==> src/rtl/axi_burst_master_if.sv <==
// AXI4 master-side bundle for the burst master (AW/W/B/AR/R plus sideband tie-offs).
interface axi_burst_master_if #(
  parameter int C_M_AXI_ID_WIDTH   = 1,
  parameter int C_M_AXI_DATA_WIDTH = 32,
  parameter int C_M_AXI_ADDR_WIDTH = 8
);
  logic [C_M_AXI_ID_WIDTH-1:0]       awid;
  logic [C_M_AXI_ADDR_WIDTH-1:0]     awaddr;
  logic [7:0]                        awlen;
  logic [2:0]                        awsize;
  logic [1:0]                        awburst;
  logic                              awlock;
  logic [3:0]                        awcache;
  logic [2:0]                        awprot;
  logic [3:0]                        awqos;
  logic [3:0]                        awregion;
  logic                              awvalid;
  logic                              awready;
  logic [C_M_AXI_DATA_WIDTH-1:0]     wdata;
  logic [C_M_AXI_DATA_WIDTH/8-1:0]   wstrb;
  logic                              wlast;
  logic                              wvalid;
  logic                              wready;
  logic [C_M_AXI_ID_WIDTH-1:0]       bid;
  logic [1:0]                        bresp;
  logic                              bvalid;
  logic                              bready;
  logic [C_M_AXI_ID_WIDTH-1:0]       arid;
  logic [C_M_AXI_ADDR_WIDTH-1:0]     araddr;
  logic [7:0]                        arlen;
  logic [2:0]                        arsize;
  logic [1:0]                        arburst;
  logic                              arlock;
  logic [3:0]                        arcache;
  logic [2:0]                        arprot;
  logic [3:0]                        arqos;
  logic [3:0]                        arregion;
  logic                              arvalid;
  logic                              arready;
  logic [C_M_AXI_ID_WIDTH-1:0]       rid;
  logic [C_M_AXI_DATA_WIDTH-1:0]     rdata;
  logic [1:0]                        rresp;
  logic                              rlast;
  logic                              rvalid;
  logic                              rready;

  modport master (
    output awid, awaddr, awlen, awsize, awburst, awlock, awcache, awprot, awqos, awregion, awvalid,
    input  awready,
    output wdata, wstrb, wlast, wvalid,
    input  wready,
    input  bid, bresp, bvalid,
    output bready,
    output arid, araddr, arlen, arsize, arburst, arlock, arcache, arprot, arqos, arregion, arvalid,
    input  arready,
    input  rid, rdata, rresp, rlast, rvalid,
    output rready
  );

  modport slave (
    input  awid, awaddr, awlen, awsize, awburst, awlock, awcache, awprot, awqos, awregion, awvalid,
    output awready,
    input  wdata, wstrb, wlast, wvalid,
    output wready,
    output bid, bresp, bvalid,
    input  bready,
    input  arid, araddr, arlen, arsize, arburst, arlock, arcache, arprot, arqos, arregion, arvalid,
    output arready,
    output rid, rdata, rresp, rlast, rvalid,
    input  rready
  );
endinterface

==> src/rtl/axi_burst_master.sv <==
// One-command-at-a-time AXI4 INCR burst master; write data is seed + beat index.
// Define RDATA_CHECK_EN to compare read beats against the pattern and count errors.
module axi_burst_master #(
  parameter int C_M_AXI_ID_WIDTH   = 1,
  parameter int C_M_AXI_DATA_WIDTH = 32,
  parameter int C_M_AXI_ADDR_WIDTH = 8
) (
  input  logic                          S_AXI_ACLK,
  input  logic                          w_rst,
  input  logic                          i_start,
  input  logic                          i_wr,
  input  logic [C_M_AXI_ADDR_WIDTH-1:0] i_addr,
  input  logic [7:0]                    i_len,
  input  logic [C_M_AXI_DATA_WIDTH-1:0] i_seed,
  output logic                          o_busy,
  output logic                          o_done,
  output logic [1:0]                    o_bresp,
  output logic [C_M_AXI_DATA_WIDTH-1:0] o_rdata,
  output logic                          o_rdata_valid,
  output logic [8:0]                    o_rbeats,
  output logic [7:0]                    o_err_cnt,
  axi_burst_master_if.master            m_axi
);
  localparam int DW = C_M_AXI_DATA_WIDTH;
  localparam int AW = C_M_AXI_ADDR_WIDTH;

  // state   | meaning
  // S_IDLE  | waiting for i_start
  // S_AW    | write address offered
  // S_W     | write beats streaming
  // S_B     | waiting for write response
  // S_AR    | read address offered
  // S_R     | read beats arriving
  // S_DONE  | one-cycle completion pulse
  typedef enum logic [2:0] {S_IDLE, S_AW, S_W, S_B, S_AR, S_R, S_DONE} state_t;

  state_t          state, state_nxt;
  logic [AW-1:0]   addr_q;
  logic [7:0]      len_q;
  logic [DW-1:0]   seed_q;
  logic [7:0]      beat_cnt;
  logic [7:0]      beat_inc;
  logic            aw_hs, w_hs, b_hs, ar_hs, r_hs;

  assign aw_hs    = m_axi.awvalid && m_axi.awready;
  assign w_hs     = m_axi.wvalid  && m_axi.wready;
  assign b_hs     = m_axi.bvalid  && m_axi.bready;
  assign ar_hs    = m_axi.arvalid && m_axi.arready;
  assign r_hs     = m_axi.rvalid  && m_axi.rready;
  assign beat_inc = beat_cnt + 8'd1;

  assign m_axi.awid     = '0;
  assign m_axi.awaddr   = addr_q;
  assign m_axi.awlen    = len_q;
  assign m_axi.awsize   = 3'($clog2(DW/8));
  assign m_axi.awburst  = 2'b01;
  assign m_axi.awlock   = 1'b0;
  assign m_axi.awcache  = '0;
  assign m_axi.awprot   = '0;
  assign m_axi.awqos    = '0;
  assign m_axi.awregion = '0;
  assign m_axi.wstrb    = '1;
  assign m_axi.arid     = '0;
  assign m_axi.araddr   = addr_q;
  assign m_axi.arlen    = len_q;
  assign m_axi.arsize   = 3'($clog2(DW/8));
  assign m_axi.arburst  = 2'b01;
  assign m_axi.arlock   = 1'b0;
  assign m_axi.arcache  = '0;
  assign m_axi.arprot   = '0;
  assign m_axi.arqos    = '0;
  assign m_axi.arregion = '0;

  always_ff @(posedge S_AXI_ACLK) begin
    if (w_rst) state <= S_IDLE;
    else       state <= state_nxt;
  end

  always_comb begin
    state_nxt = state;
    case (state)
      S_IDLE: if (i_start) state_nxt = i_wr ? S_AW : S_AR;
      S_AW:   if (aw_hs) state_nxt = S_W;
      S_W:    if (w_hs && m_axi.wlast) state_nxt = S_B;
      S_B:    if (b_hs) state_nxt = S_DONE;
      S_AR:   if (ar_hs) state_nxt = S_R;
      S_R:    if (r_hs && m_axi.rlast) state_nxt = S_DONE;
      S_DONE: state_nxt = S_IDLE;
      default: state_nxt = S_IDLE;
    endcase
  end

  // Handshake strobes are decoded from the next state so every bus output is a flop.
  always_ff @(posedge S_AXI_ACLK) begin
    if (w_rst) begin
      m_axi.awvalid <= 1'b0;
      m_axi.arvalid <= 1'b0;
      m_axi.wvalid  <= 1'b0;
      m_axi.wlast   <= 1'b0;
      m_axi.wdata   <= '0;
      m_axi.bready  <= 1'b0;
      m_axi.rready  <= 1'b0;
      o_busy        <= 1'b0;
      o_done        <= 1'b0;
      o_bresp       <= 2'b00;
      o_rdata       <= '0;
      o_rdata_valid <= 1'b0;
      o_rbeats      <= '0;
      addr_q        <= '0;
      len_q         <= '0;
      seed_q        <= '0;
      beat_cnt      <= '0;
    end else begin
      m_axi.awvalid <= (state_nxt == S_AW);
      m_axi.arvalid <= (state_nxt == S_AR);
      m_axi.bready  <= (state_nxt == S_B);
      m_axi.rready  <= (state_nxt == S_R);
      o_busy        <= (state_nxt != S_IDLE);
      o_done        <= (state_nxt == S_DONE);
      o_rdata_valid <= r_hs;
      case (state)
        S_IDLE: begin
          if (i_start) begin
            addr_q   <= i_addr;
            len_q    <= i_len;
            seed_q   <= i_seed;
            beat_cnt <= '0;
            if (!i_wr) o_rbeats <= '0;
          end
        end
        S_AW: begin
          if (aw_hs) begin
            m_axi.wvalid <= 1'b1;
            m_axi.wdata  <= seed_q;
            m_axi.wlast  <= (len_q == 8'd0);
          end
        end
        S_W: begin
          if (w_hs) begin
            if (m_axi.wlast) begin
              m_axi.wvalid <= 1'b0;
              m_axi.wlast  <= 1'b0;
            end else begin
              beat_cnt    <= beat_inc;
              m_axi.wdata <= seed_q + DW'(beat_inc);
              m_axi.wlast <= (beat_inc == len_q);
            end
          end
        end
        S_B: begin
          if (b_hs) o_bresp <= m_axi.bresp;
        end
        S_R: begin
          if (r_hs) begin
            o_rdata <= m_axi.rdata;
            if (o_rbeats != 9'h1FF) o_rbeats <= o_rbeats + 9'd1;
            if (beat_cnt != 8'hFF)  beat_cnt <= beat_inc;
          end
        end
        default: ;
      endcase
    end
  end

`ifdef RDATA_CHECK_EN
  logic [7:0] err_cnt;

  always_ff @(posedge S_AXI_ACLK) begin
    if (w_rst) begin
      err_cnt <= '0;
    end else if (state == S_IDLE && i_start && !i_wr) begin
      err_cnt <= '0;
    end else if (state == S_R && r_hs && err_cnt != 8'hFF &&
                 (m_axi.rdata != seed_q + DW'(beat_cnt) || m_axi.rresp != 2'b00)) begin
      err_cnt <= err_cnt + 8'd1;
    end
  end

  assign o_err_cnt = err_cnt;
`else
  assign o_err_cnt = '0;
`endif

endmodule

==> src/flat_wrapper.sv <==
// flat-port wrapper written by rule: the top's interface ports become plain ports
module axi_burst_master_flat 
#(
  parameter int C_M_AXI_ID_WIDTH   = 1,
  parameter int C_M_AXI_DATA_WIDTH = 32,
  parameter int C_M_AXI_ADDR_WIDTH = 8
)
  (S_AXI_ACLK, w_rst, i_start, i_wr, i_addr, i_len, i_seed, o_busy, o_done, o_bresp, o_rdata, o_rdata_valid, o_rbeats, o_err_cnt, m_axi_awid, m_axi_awaddr, m_axi_awlen, m_axi_awsize, m_axi_awburst, m_axi_awlock, m_axi_awcache, m_axi_awprot, m_axi_awqos, m_axi_awregion, m_axi_awvalid, m_axi_awready, m_axi_wdata, m_axi_wstrb, m_axi_wlast, m_axi_wvalid, m_axi_wready, m_axi_bid, m_axi_bresp, m_axi_bvalid, m_axi_bready, m_axi_arid, m_axi_araddr, m_axi_arlen, m_axi_arsize, m_axi_arburst, m_axi_arlock, m_axi_arcache, m_axi_arprot, m_axi_arqos, m_axi_arregion, m_axi_arvalid, m_axi_arready, m_axi_rid, m_axi_rdata, m_axi_rresp, m_axi_rlast, m_axi_rvalid, m_axi_rready);
  axi_burst_master_if #(.C_M_AXI_ID_WIDTH(C_M_AXI_ID_WIDTH), .C_M_AXI_DATA_WIDTH(C_M_AXI_DATA_WIDTH), .C_M_AXI_ADDR_WIDTH(C_M_AXI_ADDR_WIDTH)) m_axi_i ();
  input  logic S_AXI_ACLK;
  input  logic w_rst;
  input  logic i_start;
  input  logic i_wr;
  input  logic [C_M_AXI_ADDR_WIDTH-1:0] i_addr;
  input  logic [7:0] i_len;
  input  logic [C_M_AXI_DATA_WIDTH-1:0] i_seed;
  output logic o_busy;
  output logic o_done;
  output logic [1:0] o_bresp;
  output logic [C_M_AXI_DATA_WIDTH-1:0] o_rdata;
  output logic o_rdata_valid;
  output logic [8:0] o_rbeats;
  output logic [7:0] o_err_cnt;
  output wire logic [$bits(m_axi_i.awid)-1:0] m_axi_awid;
  output wire logic [$bits(m_axi_i.awaddr)-1:0] m_axi_awaddr;
  output wire logic [$bits(m_axi_i.awlen)-1:0] m_axi_awlen;
  output wire logic [$bits(m_axi_i.awsize)-1:0] m_axi_awsize;
  output wire logic [$bits(m_axi_i.awburst)-1:0] m_axi_awburst;
  output wire logic [$bits(m_axi_i.awlock)-1:0] m_axi_awlock;
  output wire logic [$bits(m_axi_i.awcache)-1:0] m_axi_awcache;
  output wire logic [$bits(m_axi_i.awprot)-1:0] m_axi_awprot;
  output wire logic [$bits(m_axi_i.awqos)-1:0] m_axi_awqos;
  output wire logic [$bits(m_axi_i.awregion)-1:0] m_axi_awregion;
  output wire logic [$bits(m_axi_i.awvalid)-1:0] m_axi_awvalid;
  input wire logic [$bits(m_axi_i.awready)-1:0] m_axi_awready;
  output wire logic [$bits(m_axi_i.wdata)-1:0] m_axi_wdata;
  output wire logic [$bits(m_axi_i.wstrb)-1:0] m_axi_wstrb;
  output wire logic [$bits(m_axi_i.wlast)-1:0] m_axi_wlast;
  output wire logic [$bits(m_axi_i.wvalid)-1:0] m_axi_wvalid;
  input wire logic [$bits(m_axi_i.wready)-1:0] m_axi_wready;
  input wire logic [$bits(m_axi_i.bid)-1:0] m_axi_bid;
  input wire logic [$bits(m_axi_i.bresp)-1:0] m_axi_bresp;
  input wire logic [$bits(m_axi_i.bvalid)-1:0] m_axi_bvalid;
  output wire logic [$bits(m_axi_i.bready)-1:0] m_axi_bready;
  output wire logic [$bits(m_axi_i.arid)-1:0] m_axi_arid;
  output wire logic [$bits(m_axi_i.araddr)-1:0] m_axi_araddr;
  output wire logic [$bits(m_axi_i.arlen)-1:0] m_axi_arlen;
  output wire logic [$bits(m_axi_i.arsize)-1:0] m_axi_arsize;
  output wire logic [$bits(m_axi_i.arburst)-1:0] m_axi_arburst;
  output wire logic [$bits(m_axi_i.arlock)-1:0] m_axi_arlock;
  output wire logic [$bits(m_axi_i.arcache)-1:0] m_axi_arcache;
  output wire logic [$bits(m_axi_i.arprot)-1:0] m_axi_arprot;
  output wire logic [$bits(m_axi_i.arqos)-1:0] m_axi_arqos;
  output wire logic [$bits(m_axi_i.arregion)-1:0] m_axi_arregion;
  output wire logic [$bits(m_axi_i.arvalid)-1:0] m_axi_arvalid;
  input wire logic [$bits(m_axi_i.arready)-1:0] m_axi_arready;
  input wire logic [$bits(m_axi_i.rid)-1:0] m_axi_rid;
  input wire logic [$bits(m_axi_i.rdata)-1:0] m_axi_rdata;
  input wire logic [$bits(m_axi_i.rresp)-1:0] m_axi_rresp;
  input wire logic [$bits(m_axi_i.rlast)-1:0] m_axi_rlast;
  input wire logic [$bits(m_axi_i.rvalid)-1:0] m_axi_rvalid;
  output wire logic [$bits(m_axi_i.rready)-1:0] m_axi_rready;
  assign m_axi_awid = m_axi_i.awid;
  assign m_axi_awaddr = m_axi_i.awaddr;
  assign m_axi_awlen = m_axi_i.awlen;
  assign m_axi_awsize = m_axi_i.awsize;
  assign m_axi_awburst = m_axi_i.awburst;
  assign m_axi_awlock = m_axi_i.awlock;
  assign m_axi_awcache = m_axi_i.awcache;
  assign m_axi_awprot = m_axi_i.awprot;
  assign m_axi_awqos = m_axi_i.awqos;
  assign m_axi_awregion = m_axi_i.awregion;
  assign m_axi_awvalid = m_axi_i.awvalid;
  assign m_axi_i.awready = m_axi_awready;
  assign m_axi_wdata = m_axi_i.wdata;
  assign m_axi_wstrb = m_axi_i.wstrb;
  assign m_axi_wlast = m_axi_i.wlast;
  assign m_axi_wvalid = m_axi_i.wvalid;
  assign m_axi_i.wready = m_axi_wready;
  assign m_axi_i.bid = m_axi_bid;
  assign m_axi_i.bresp = m_axi_bresp;
  assign m_axi_i.bvalid = m_axi_bvalid;
  assign m_axi_bready = m_axi_i.bready;
  assign m_axi_arid = m_axi_i.arid;
  assign m_axi_araddr = m_axi_i.araddr;
  assign m_axi_arlen = m_axi_i.arlen;
  assign m_axi_arsize = m_axi_i.arsize;
  assign m_axi_arburst = m_axi_i.arburst;
  assign m_axi_arlock = m_axi_i.arlock;
  assign m_axi_arcache = m_axi_i.arcache;
  assign m_axi_arprot = m_axi_i.arprot;
  assign m_axi_arqos = m_axi_i.arqos;
  assign m_axi_arregion = m_axi_i.arregion;
  assign m_axi_arvalid = m_axi_i.arvalid;
  assign m_axi_i.arready = m_axi_arready;
  assign m_axi_i.rid = m_axi_rid;
  assign m_axi_i.rdata = m_axi_rdata;
  assign m_axi_i.rresp = m_axi_rresp;
  assign m_axi_i.rlast = m_axi_rlast;
  assign m_axi_i.rvalid = m_axi_rvalid;
  assign m_axi_rready = m_axi_i.rready;
  axi_burst_master #(.C_M_AXI_ID_WIDTH(C_M_AXI_ID_WIDTH), .C_M_AXI_DATA_WIDTH(C_M_AXI_DATA_WIDTH), .C_M_AXI_ADDR_WIDTH(C_M_AXI_ADDR_WIDTH)) u_core (.S_AXI_ACLK(S_AXI_ACLK), .w_rst(w_rst), .i_start(i_start), .i_wr(i_wr), .i_addr(i_addr), .i_len(i_len), .i_seed(i_seed), .o_busy(o_busy), .o_done(o_done), .o_bresp(o_bresp), .o_rdata(o_rdata), .o_rdata_valid(o_rdata_valid), .o_rbeats(o_rbeats), .o_err_cnt(o_err_cnt), .m_axi(m_axi_i));
endmodule
==> config.mk <==
export PLATFORM = ihp-sg13g2
export DESIGN_NAME = axi_burst_master_flat
export DESIGN_NICKNAME = d
export VERILOG_FILES = /design/src/rtl/axi_burst_master_if.sv /design/src/rtl/axi_burst_master.sv /design/src/flat_wrapper.sv
export SDC_FILE = /design/constraint.sdc
export NUM_CORES = 1
export LEC_CHECK = 0
export ABC_CLOCK_PERIOD_IN_PS = 3050
export BUFFER_PORTS_ARGS = -buffer_cell sg13g2_buf_4
export CAP_MARGIN = 20
export CORE_ASPECT_RATIO = 0.8
export CORE_MARGIN = 25
export CORE_UTILIZATION = 30
export DETAILED_ROUTE_END_ITERATION = 10
export GPL_TIMING_DRIVEN = 0
export MAX_ROUTING_LAYER = Metal4
export PLACE_DENSITY_LB_ADDON = 0.3
export SYNTH_ARGS = -nofsm -noshare
export SYNTH_HDL_FRONTEND = slang
export SYNTH_SLANG_ARGS = --single-unit
==> constraint.sdc <==
create_clock -name S_AXI_ACLK -period 3.05 [get_ports S_AXI_ACLK]
set_input_delay 0.4575 -clock S_AXI_ACLK [delete_from_list [all_inputs] [get_ports S_AXI_ACLK]]
set_output_delay 0.4575 -clock S_AXI_ACLK [all_outputs]
set_load 0.02 [all_outputs]
# Word-level counts from Yosys, hierarchy flattened
# Cells that the tools add are included.
# W data, S select, Z words.
[op_classes]
add_sub_neg = 3
n_eq_ne = 22
muxes = 31
n_reduce_logical = 21
[ops]
columns = ["cell", "n"]
rows = [
  ["$mux W32", 3],
  ["$pmux W32 S2", 1],
  ["$mux W8", 5],
  ["$mux W9", 4],
  ["$add A32 B8 Y32", 1],
  ["$pmux W8 S3", 1],
  ["$mux W3", 7],
  ["$pmux W3 S6", 1],
  ["$pmux W9 S2", 1],
  ["$eq A3 B3 Y1 const B", 5],
  ["$ne A2 B1 Y1 const B", 6],
  ["$add A9 B1 Y9 const B", 1],
  ["$eq A3 B2 Y1 const B", 3],
  ["$ne A9 B9 Y1 const B", 1],
  ["$add A8 B1 Y8 const B", 1],
  ["$eq A8 B8 Y1", 1],
  ["$logic_not A8 Y1", 1],
  ["$ne A8 B8 Y1 const B", 1],
  ["$reduce_and A4 Y1", 2],
  ["$logic_and A1 B1 Y1", 7],
  ["$eq A3 B1 Y1 const B", 2],
  ["$mux W1", 6],
  ["$ne A2 B2 Y1 const B", 3],
  ["$reduce_and A2 Y1", 3],
  ["other kinds (7)", 10],
]
[totals]
reg_bits = 143
inputBits = 96
out_inout_bits = 172
wordCells = 95

# Longest topological paths before layout
# Gate-level depths: netlist of run 1.
[logic_depth]
depth_word = 5
depth_mapped = 14
mapped_depth_nobuf = 9

# Worst setup path after synthesis of run 1
# OpenSTA, ideal clock, no wires.
[synth_path]
kind = "register -> register"
start = "register u_core.beat_cnt[3]"
end = "register u_core.m_axi.wdata[28] (netlist name)"
setup_time_ns = 0.122
arrival_time_ns = 1.520
required_time_ns = 2.928
slack_ns = 1.408
path_stages_with_launch = 14
cell_sequence = "dfrbpq_1 buf_8 and4_1 buf_2 nand4_1 xnor2_1 nand2_1 nand3_1 o21ai_1 buf_4 buf_16 nand4_1 xor2_1 a21oi_2"
[synth_via]
elab_chain_len = 5
[synth_lines]
columns = ["item", "line", "text"]
rows = [
  ["start: declaration", "axi_burst_master.sv:41", "logic [7:0] beat_cnt;"],
  ["start signal: assignment", "axi_burst_master.sv:144", "beat_cnt <= beat_inc;"],
  ["start signal: assignment", "axi_burst_master.sv:157", "if (beat_cnt != 8'hFF) beat_cnt <= beat_inc;"],
  ["$add A8 B1 Y8", "axi_burst_master.sv:50", "assign beat_inc = beat_cnt + 8'd1;"],
  ["$add A32 B8 Y32", "axi_burst_master.sv:145", "m_axi.wdata <= seed_q + DW'(beat_inc);"],
  ["$mux W32", "axi_burst_master.sv:140", "if (m_axi.wlast) begin"],
  ["$mux W32", "axi_burst_master.sv:139", "if (w_hs) begin"],
  ["$pmux W32 S2", "axi_burst_master.sv:121", "case (state)"],
]
# Every way passes these cells. The select of a mux whose other input is x is not followed.
# A chain may end at the register's enable or synchronous reset.

# Worst setup path in the final report of run 1
[layout_path]
start = "register u_core.beat_cnt[3]"
end = "register u_core.m_axi.wdata[18] (netlist name)"
[layout_via]
elab_chain_len = 5
[layout_lines]
columns = ["item", "line"]
rows = [
  ["$add A8 B1 Y8", "axi_burst_master.sv:50"],
  ["$add A32 B8 Y32", "axi_burst_master.sv:145"],
  ["$mux W32", "axi_burst_master.sv:140"],
  ["$mux W32", "axi_burst_master.sv:139"],
  ["$pmux W32 S2", "axi_burst_master.sv:121"],
]
# Every way passes these cells. The select of a mux whose other input is x is not followed.

==> results.md, run 1 <==
* Dominant cell type by area after synthesis: dfrbpq_1
* Yosys warns at 1
* Ant. Diodes at 0
* Hold_buf cts at 0
* RR Startpoint: u_core.beat_cnt[3]
* Syn_area_per_cell at 14.8 um2
* Crit end category: register
* DRT Pass-1 Iters at 4
* Worst Tran Pin Value at 0.333 ns
* WL/cell at 28.1 um
* Clk sinks at 143
* Flop2flop setup slack at between 0.5 and 0.6 ns
* FF+latch count, synth at 143
* Max H-tree Level at 5
* Final clock skew at 0.00776 ns
* CTS Buf Count at 49
* Root buf cell: buf_8
* Synth top area cells: dfrbpq_1 49%, nand2_1 9.8%, a21oi_1 7.9%
* Largest net degree at the start of global routing at 17
* DP HPWL at 34.9 mm
* Seq/Total Area, Yosys at 48.7%
* Status: finished with violations
* Req. time, crit path at between 3 and 4 ns
* Most numerous cell in the Yosys netlist: nand2_1
* Via Count at between 7k and 8k
* Post-Syn Instances at 970
* Simple-gate portion of the synthesized area at 25.0%
* Xor-xnor portion of the synthesized cell area at 3.73%
* Share of cells above drive strength 1 at 18.4%
* Nets at around 1.6k
* Port buffer count at 206
* Post-CTS Resized at 0
* Hold slack at 0.256 ns
* Ys flop type: dfrbpq_1
* Vias in the first global route at 8,006
* Die Y at 246 um
* Largest family of logic cells by synthesized area: simple AND/OR/NAND/NOR gates
* GR Util All Layers at 10.4%
* Post-route setup TNS at 0 ns
* Startpoint types: register
* Final period utilization at between 80 and 90%
* Max Cap Viol at 0
* Post CTS Setup Buffer Count at 0
* Final setup vio count at 0
* Hold Path Cell Cnt at 3
* Vias per Instance at 5.13
* Post-DP Area at 19,200 um2
* Total gr overflow at 0
* FF-to-FF path depth at 16
* Worst-path clk slew at 0.03 ns
* Max-fanout violation count at 1
* Compound-cell area share of the yosys netlist at 13.0%
* RSZ-0062 raised after global routing: no
* Final weighted congestion in routability-driven placement at 0.714
* Distinct cells, synth at 36
* Pwr Total at 5.36 mW
* Hold Crit Class: input port to register
* Post-synthesis mux area share at 0.252%
* Worst hold start: i_len[1]
* Final wirelength at around 42 mm
* Top cell type's share of synthesized area at 48.7%
* Hold worst-path end: u_core.m_axi.arlen[1]
* Max transition margin at 86.7%
* Layout area overhead at 44.7%
* Crit path max fanout at 8
* Post-route cell area at between 20,000 and 25,000 um2
* Maximum root-to-sink buffer count at 3
* Crit Path Category: register to register
* Global-route wire length before repair at 61.6 mm
* Final ANT Viol Nets at 0
* Die area at a little over 70,000 um2
* CTS tree: built
* Tapcells at 0
* Initial antenna violation count at 0
* Post-route DRC at 0
* PD cells at 257 nW/um2
* Synth cell count leaders: 194 x nand2_1, 143 x dfrbpq_1, 135 x buf_1
* FMAX at between 0.3 and 0.4 GHz
* I/O pin cnt at 268
* Endpoints failing hold at 0
* Maximum VDD drop at 0.00324 V
* Initial Utilization at 30.5%
* Reg2Reg Capture Point: u_core.m_axi.wdata[18]
* Fin crit period at 2.52 ns
* CP arrival at between 2 and 3 ns
* Die X at 295 um
* LEAKAGE at 1770 nW
* Initial DRC Count at a little over 400
* Final Core Density at 44.2%
* Worst skew pair latency at 0.37 ns
* Core region area at around 47,000 um2
* Failing checks: fanout limit
* Max Slew Vio Count at 0
* # rows at between 50 and 60
* Synthesized cell area at roughly 14,000 um2
[layout by cell type (no fill, tap or decap)]
cell type  netlist  final
a21o_1           3      3
a21oi_1        126    126
a21oi_2          1      1
a221oi_1         7      7
a22oi_1          9      9
and2_1          23     23
and3_1           7      7
and4_1           9      9
buf_1          135    193
buf_16           1     17
buf_2            7      7
buf_4            2    208
buf_8            6     39
dfrbpq_1       143    143
inv_1           12     27
mux2_1           2      2
nand2_1        194    194
nand2b_1        10     10
nand3_1         44     44
nand3b_1         6      6
nand4_1         20     20
nor2_1          60     60
nor2_2           1      1
nor2b_1         10     10
nor2b_2          1      1
nor3_1          16     16
nor3_2           1      1
nor4_1           5      5
o21ai_1         53     53
or2_1            7      7
or3_1            2      2
or4_1            8      8
tiehi            1    151
tielo            1     48
xnor2_1         21     21
xor2_1          16     16
[layout make-up]
type / instances / area, um2
Fill cell: 2908 / 26300
Clock buffer: 49 / 1500
Inverter: 12 / 65.3
Clock inverter: 15 / 81.6
Sequential cell: 143 / 7010
Tie cell: 199 / 1440
Timing Repair Buffer: 264 / 3410
Buffer: 151 / 1260
Multi-Input combinational cell: 662 / 6040
[critical path: stages, from the launching register on]
cell and delay (ns):
dfrbpq_1 0.18, buf_8 0.08, buf_1 0.20, and4_1 0.23, buf_2 0.10, buf_1 0.18, nand4_1 0.17, xnor2_1 0.12
nand2_1 0.06, nand3_1 0.09, o21ai_1 0.12, buf_4 0.17, buf_16 0.09, buf_1 0.20, nand3_1 0.16, xor2_1 0.12
a21oi_1 0.11
[metrics by stage]
stage / setup slack [ns] / std cells
detailed placement: 0.594 / 1431
CTS: 0.559 / 1495
finish: 0.531 / 1495
global placement: 1.13 / 1373
floorplan: 1.41 / 1167
global route: 0.380 / 1495
[how the worst max path moves through the flow]
stage               slack (ns)                     end  depth (start not counted)                from
finish                    0.53  u_core.m_axi.wdata[18]                         16  u_core.beat_cnt[3]
global route              0.38  u_core.m_axi.wdata[18]                         16  u_core.beat_cnt[3]
CTS                       0.56  u_core.m_axi.wdata[18]                         16  u_core.beat_cnt[3]
detailed placement        0.59  u_core.m_axi.wdata[18]                         16  u_core.beat_cnt[3]
global placement          1.13      u_core.o_rbeats[4]                         10             i_start
floorplan                 1.41  u_core.m_axi.wdata[28]                         13  u_core.beat_cnt[3]
[state kept, by name, summed over array words and instances, names as in the netlist, 2 cells and up]
register             count
u_core.beat_cnt          8
u_core.m_axi.araddr      8
u_core.m_axi.arlen       8
u_core.m_axi.wdata      32
u_core.o_bresp           2
u_core.o_rbeats          9
u_core.o_rdata          32
u_core.seed_q           32
u_core.state             3
[kinds of logic (layout without fill, tap and decap cells)]
logic type | Yosys count | count (layout)
compound gates | 199 | 199
xor+xnor | 37 | 37
buf+inv | 163 | 491
flops | 143 | 143
mux | 2 | 2
simple gates | 424 | 424
other cells | 2 | 199
[power by group]
part	internal [mW]	switching, mW	total [mW]
combinational	0.182	0.244	0.426
clock	1.57	0.712	2.28
sequential	2.61	0.0363	2.65
[metal layers]
layer	global-route usage (%)	routed length (um)	share of wire, %
Metal4	0.0176	759	1.8
Metal5	-	0	0
Metal2	17.9	22000	52
Metal3	12.8	19300	46
No activity file was read; power rests on OpenSTA's default activity.
==> run 2: changes to the inputs <==
--- a/config.mk
+++ b/config.mk
@@ -5,7 +5,7 @@
 export SDC_FILE = /design/constraint.sdc
 export NUM_CORES = 1
 export LEC_CHECK = 0
-export ABC_CLOCK_PERIOD_IN_PS = 3050
+export ABC_CLOCK_PERIOD_IN_PS = 2200
 export BUFFER_PORTS_ARGS = -buffer_cell sg13g2_buf_4
 export CAP_MARGIN = 20
 export CORE_ASPECT_RATIO = 0.8
==> constraint.sdc (replaced) <==
create_clock -name S_AXI_ACLK -period 2.2 [get_ports S_AXI_ACLK]
set_input_delay 0.33 -clock S_AXI_ACLK [delete_from_list [all_inputs] [get_ports S_AXI_ACLK]]
set_output_delay 0.33 -clock S_AXI_ACLK [all_outputs]
set_load 0.02 [all_outputs]
==> results.md, run 2 (synthesis results as in run 1) <==
* Max H-tree Level at 5
* Final ANT Viol Nets at 0
* Metal3 wire len at 19.4 mm
* Worst skew pair latency at 0.37 ns
* Ant. Diodes at 0
* Fin crit period at 2.07 ns
* Pint at 6.05 mW
* Clk sinks at between 100 and 150
* Metal2 wire length at 22.1 mm
* Final wirelength at 42.2 mm
* Initial antenna violation count at 0
* LEAKAGE at approximately 1800 nW
* Core region area at 47,100 um2
* RSZ-0062 raised after global routing: no
* Req. time, crit path at 2.44 ns
* GR Util All Layers at 10.5%
* FMAX at approximately 0.48 GHz
* Nets at 1,580
* Post-route DRC at 0
* PD cells at 356 nW/um2
* Worst Tran Pin Value at around 0.33 ns
* Non-Filler Instances at around 1.5k
* Placed cell count at 1,431
* Post-route setup TNS at 0 ns
* Die area at between 70,000 and 80,000 um2
* Die Y at 246 um
* Vias per Instance at 5.12
* Layout area overhead at 45.1%
* CP arrival at around 2.3 ns
* Clock group share of total power at a little over two fifths
* Final period utilization at a little over nine tenths
* Crit path max fanout at 8
* Initial DRC Count at 390
* Switching part of the total at between 10% and 20%
* Maximum VDD drop at between 0.004 and 0.005 V
* DRT Pass-1 Iters at 4
* Post-route cell area at 20,900 um2
* Largest net degree at the start of global routing at 17
* CTS Buf Count at 49
* Endpoints failing hold at 0
* # rows at 51
* Final weighted congestion in routability-driven placement at 0.714
* FF+latch area at 7010 um2
* Worst-path clk slew at 0.03 ns
* Crit end category: register
* Pre-CTS worst setup slack at -0.256 ns
* DP HPWL at between 30 and 40 mm
* Post-DP Area at ~19,000 um2
* Max-fanout violation count at 1
* Max Slew Vio Count at 0
* Initial Utilization at 30.5%
* Global-route wire length before repair at 61.6 mm
* Layout fillers at 2,905
* PnR worst setup slack at 0.133 ns
* Final clock skew at 0.00700 ns
* Status: finished with violations
* Top flop regs: u_core.m_axi.wdata (32), u_core.o_rdata (32), u_core.seed_q (32)
* Crit Path Category: register to register
* Leading cell types in the layout, fill and taps excluded: 213 x buf_4, 194 x nand2_1, 189 x buf_1
* Total gr overflow at 0
* Hold Path Cell Cnt at 3
* WL/cell at 28.2 um
* DR WL Metal4 at 666 um
* Commonest non-fill, non-tap cell in the layout: buf_4
* CTS tree: built
* Failing checks: fanout limit
* I/O pin cnt at 268
* Root buf cell: buf_8
* Startpoint types: register
* Combinational Power Share at 8.0%
* Tapcells at 0
* Share of cells above drive strength 1 at 18.9%
* Via Count at 7,666
* Vias in the first global route at approximately 8.0k
* Hold slack at 0.127 ns
* Port buffer count at 206
* Hold_buf cts at 0
* Footprint of the multi-input gates at between 6000 and 7000 um2
* Sw Pwr at 1.38 mW
* Final setup vio count at 0
* Hold Crit Class: input port to register
* Die X at approximately 290 um
* FF-to-FF path depth at 16
* Maximum root-to-sink buffer count at 3
* Max transition margin at 86.8%
* Max Cap Viol at 0
* Seq pwr share at 49.5%
==> run 2: cell types whose count changed in the layout (fill, tap and decap cells not counted) <==
| cell | delta |
|---|---|
| inv_1 | -1 |
| buf_1 | -4 |
| a21oi_1 | -1 |
| a21oi_2 | +1 |
| inv_2 | +1 |
| buf_2 | +1 |
| buf_4 | +5 |
==> run 2: metal layers <==
metal	share of wire (%)	vias to the layer above	GRT usage, %
Metal1	-	4151	-
Metal2	52	3391	18.0
Metal3	46	124	12.8
Metal4	1.6	0	0.0176
Metal5	0	-	-
==> run 2: area by class of cell <==
cell class | instances | area share, %
inverter | 12 | 0.322
multi-input combinational | 662 | 29.0
sequential | 143 | 33.6
clock inverter | 15 | 0.391
buffer | 151 | 6.06
timing repair buffer | 266 | 16.6
tie | 199 | 6.92
clock buffer | 49 | 7.21
==> run 2: timing repair <==
action,in CTS,in global routing
resized for setup,5,7
endpoints found under the setup margin,9,16
gates cloned,0,0
pin swaps,1,9
setup buffers,1,1
==> run 2: through the flow <==
| step | utilization (%) | power (mW) |
|---|---|---|
| 6_report | 44.3 | 7.43 |
| 5_1_grt | 44.3 | 7.68 |
| 4_1_cts | 44.2 | 7.46 |
| 3_5_place_dp | 40.8 | 4.29 |
| 3_3_place_gp | 39.9 | 4.25 |
| 2_1_floorplan | - | 4.00 |
==> run 2: power by group through the flow <==
stage | logic, mW | registers [mW] | clock network (mW)
finish | 0.591 | 3.67 | 3.16
global route | 0.655 | 3.68 | 3.34
CTS | 0.586 | 3.68 | 3.20
detailed placement | 0.584 | 3.70 | 0
global placement | 0.552 | 3.70 | 0
floorplan | 0.298 | 3.71 | 0
==> run 2: final timing paths <==
check / startpoint / endpoint / slack (ns)
worst max register to register: u_core.beat_cnt[3] / u_core.m_axi.wdata[18] / 0.13
worst min-delay path: i_len[1] / u_core.m_axi.arlen[1] / 0.13
worst min register to register: u_core.o_rdata[9] / u_core.o_rdata[9] / 0.30
worst max-delay path: u_core.beat_cnt[3] / u_core.m_axi.wdata[18] / 0.13
==> run 2: critical path, stage by stage (launching register included) <==
cell,delay (ns)
dfrbpq_1,0.18
buf_8,0.08
buf_4,0.12
and4_1,0.17
buf_2,0.10
buf_4,0.12
nand4_1,0.12
xnor2_1,0.13
nand2_1,0.07
nand3_1,0.09
o21ai_1,0.12
buf_4,0.13
buf_16,0.07
buf_4,0.11
nand3_1,0.11
xor2_1,0.13
a21oi_2,0.09
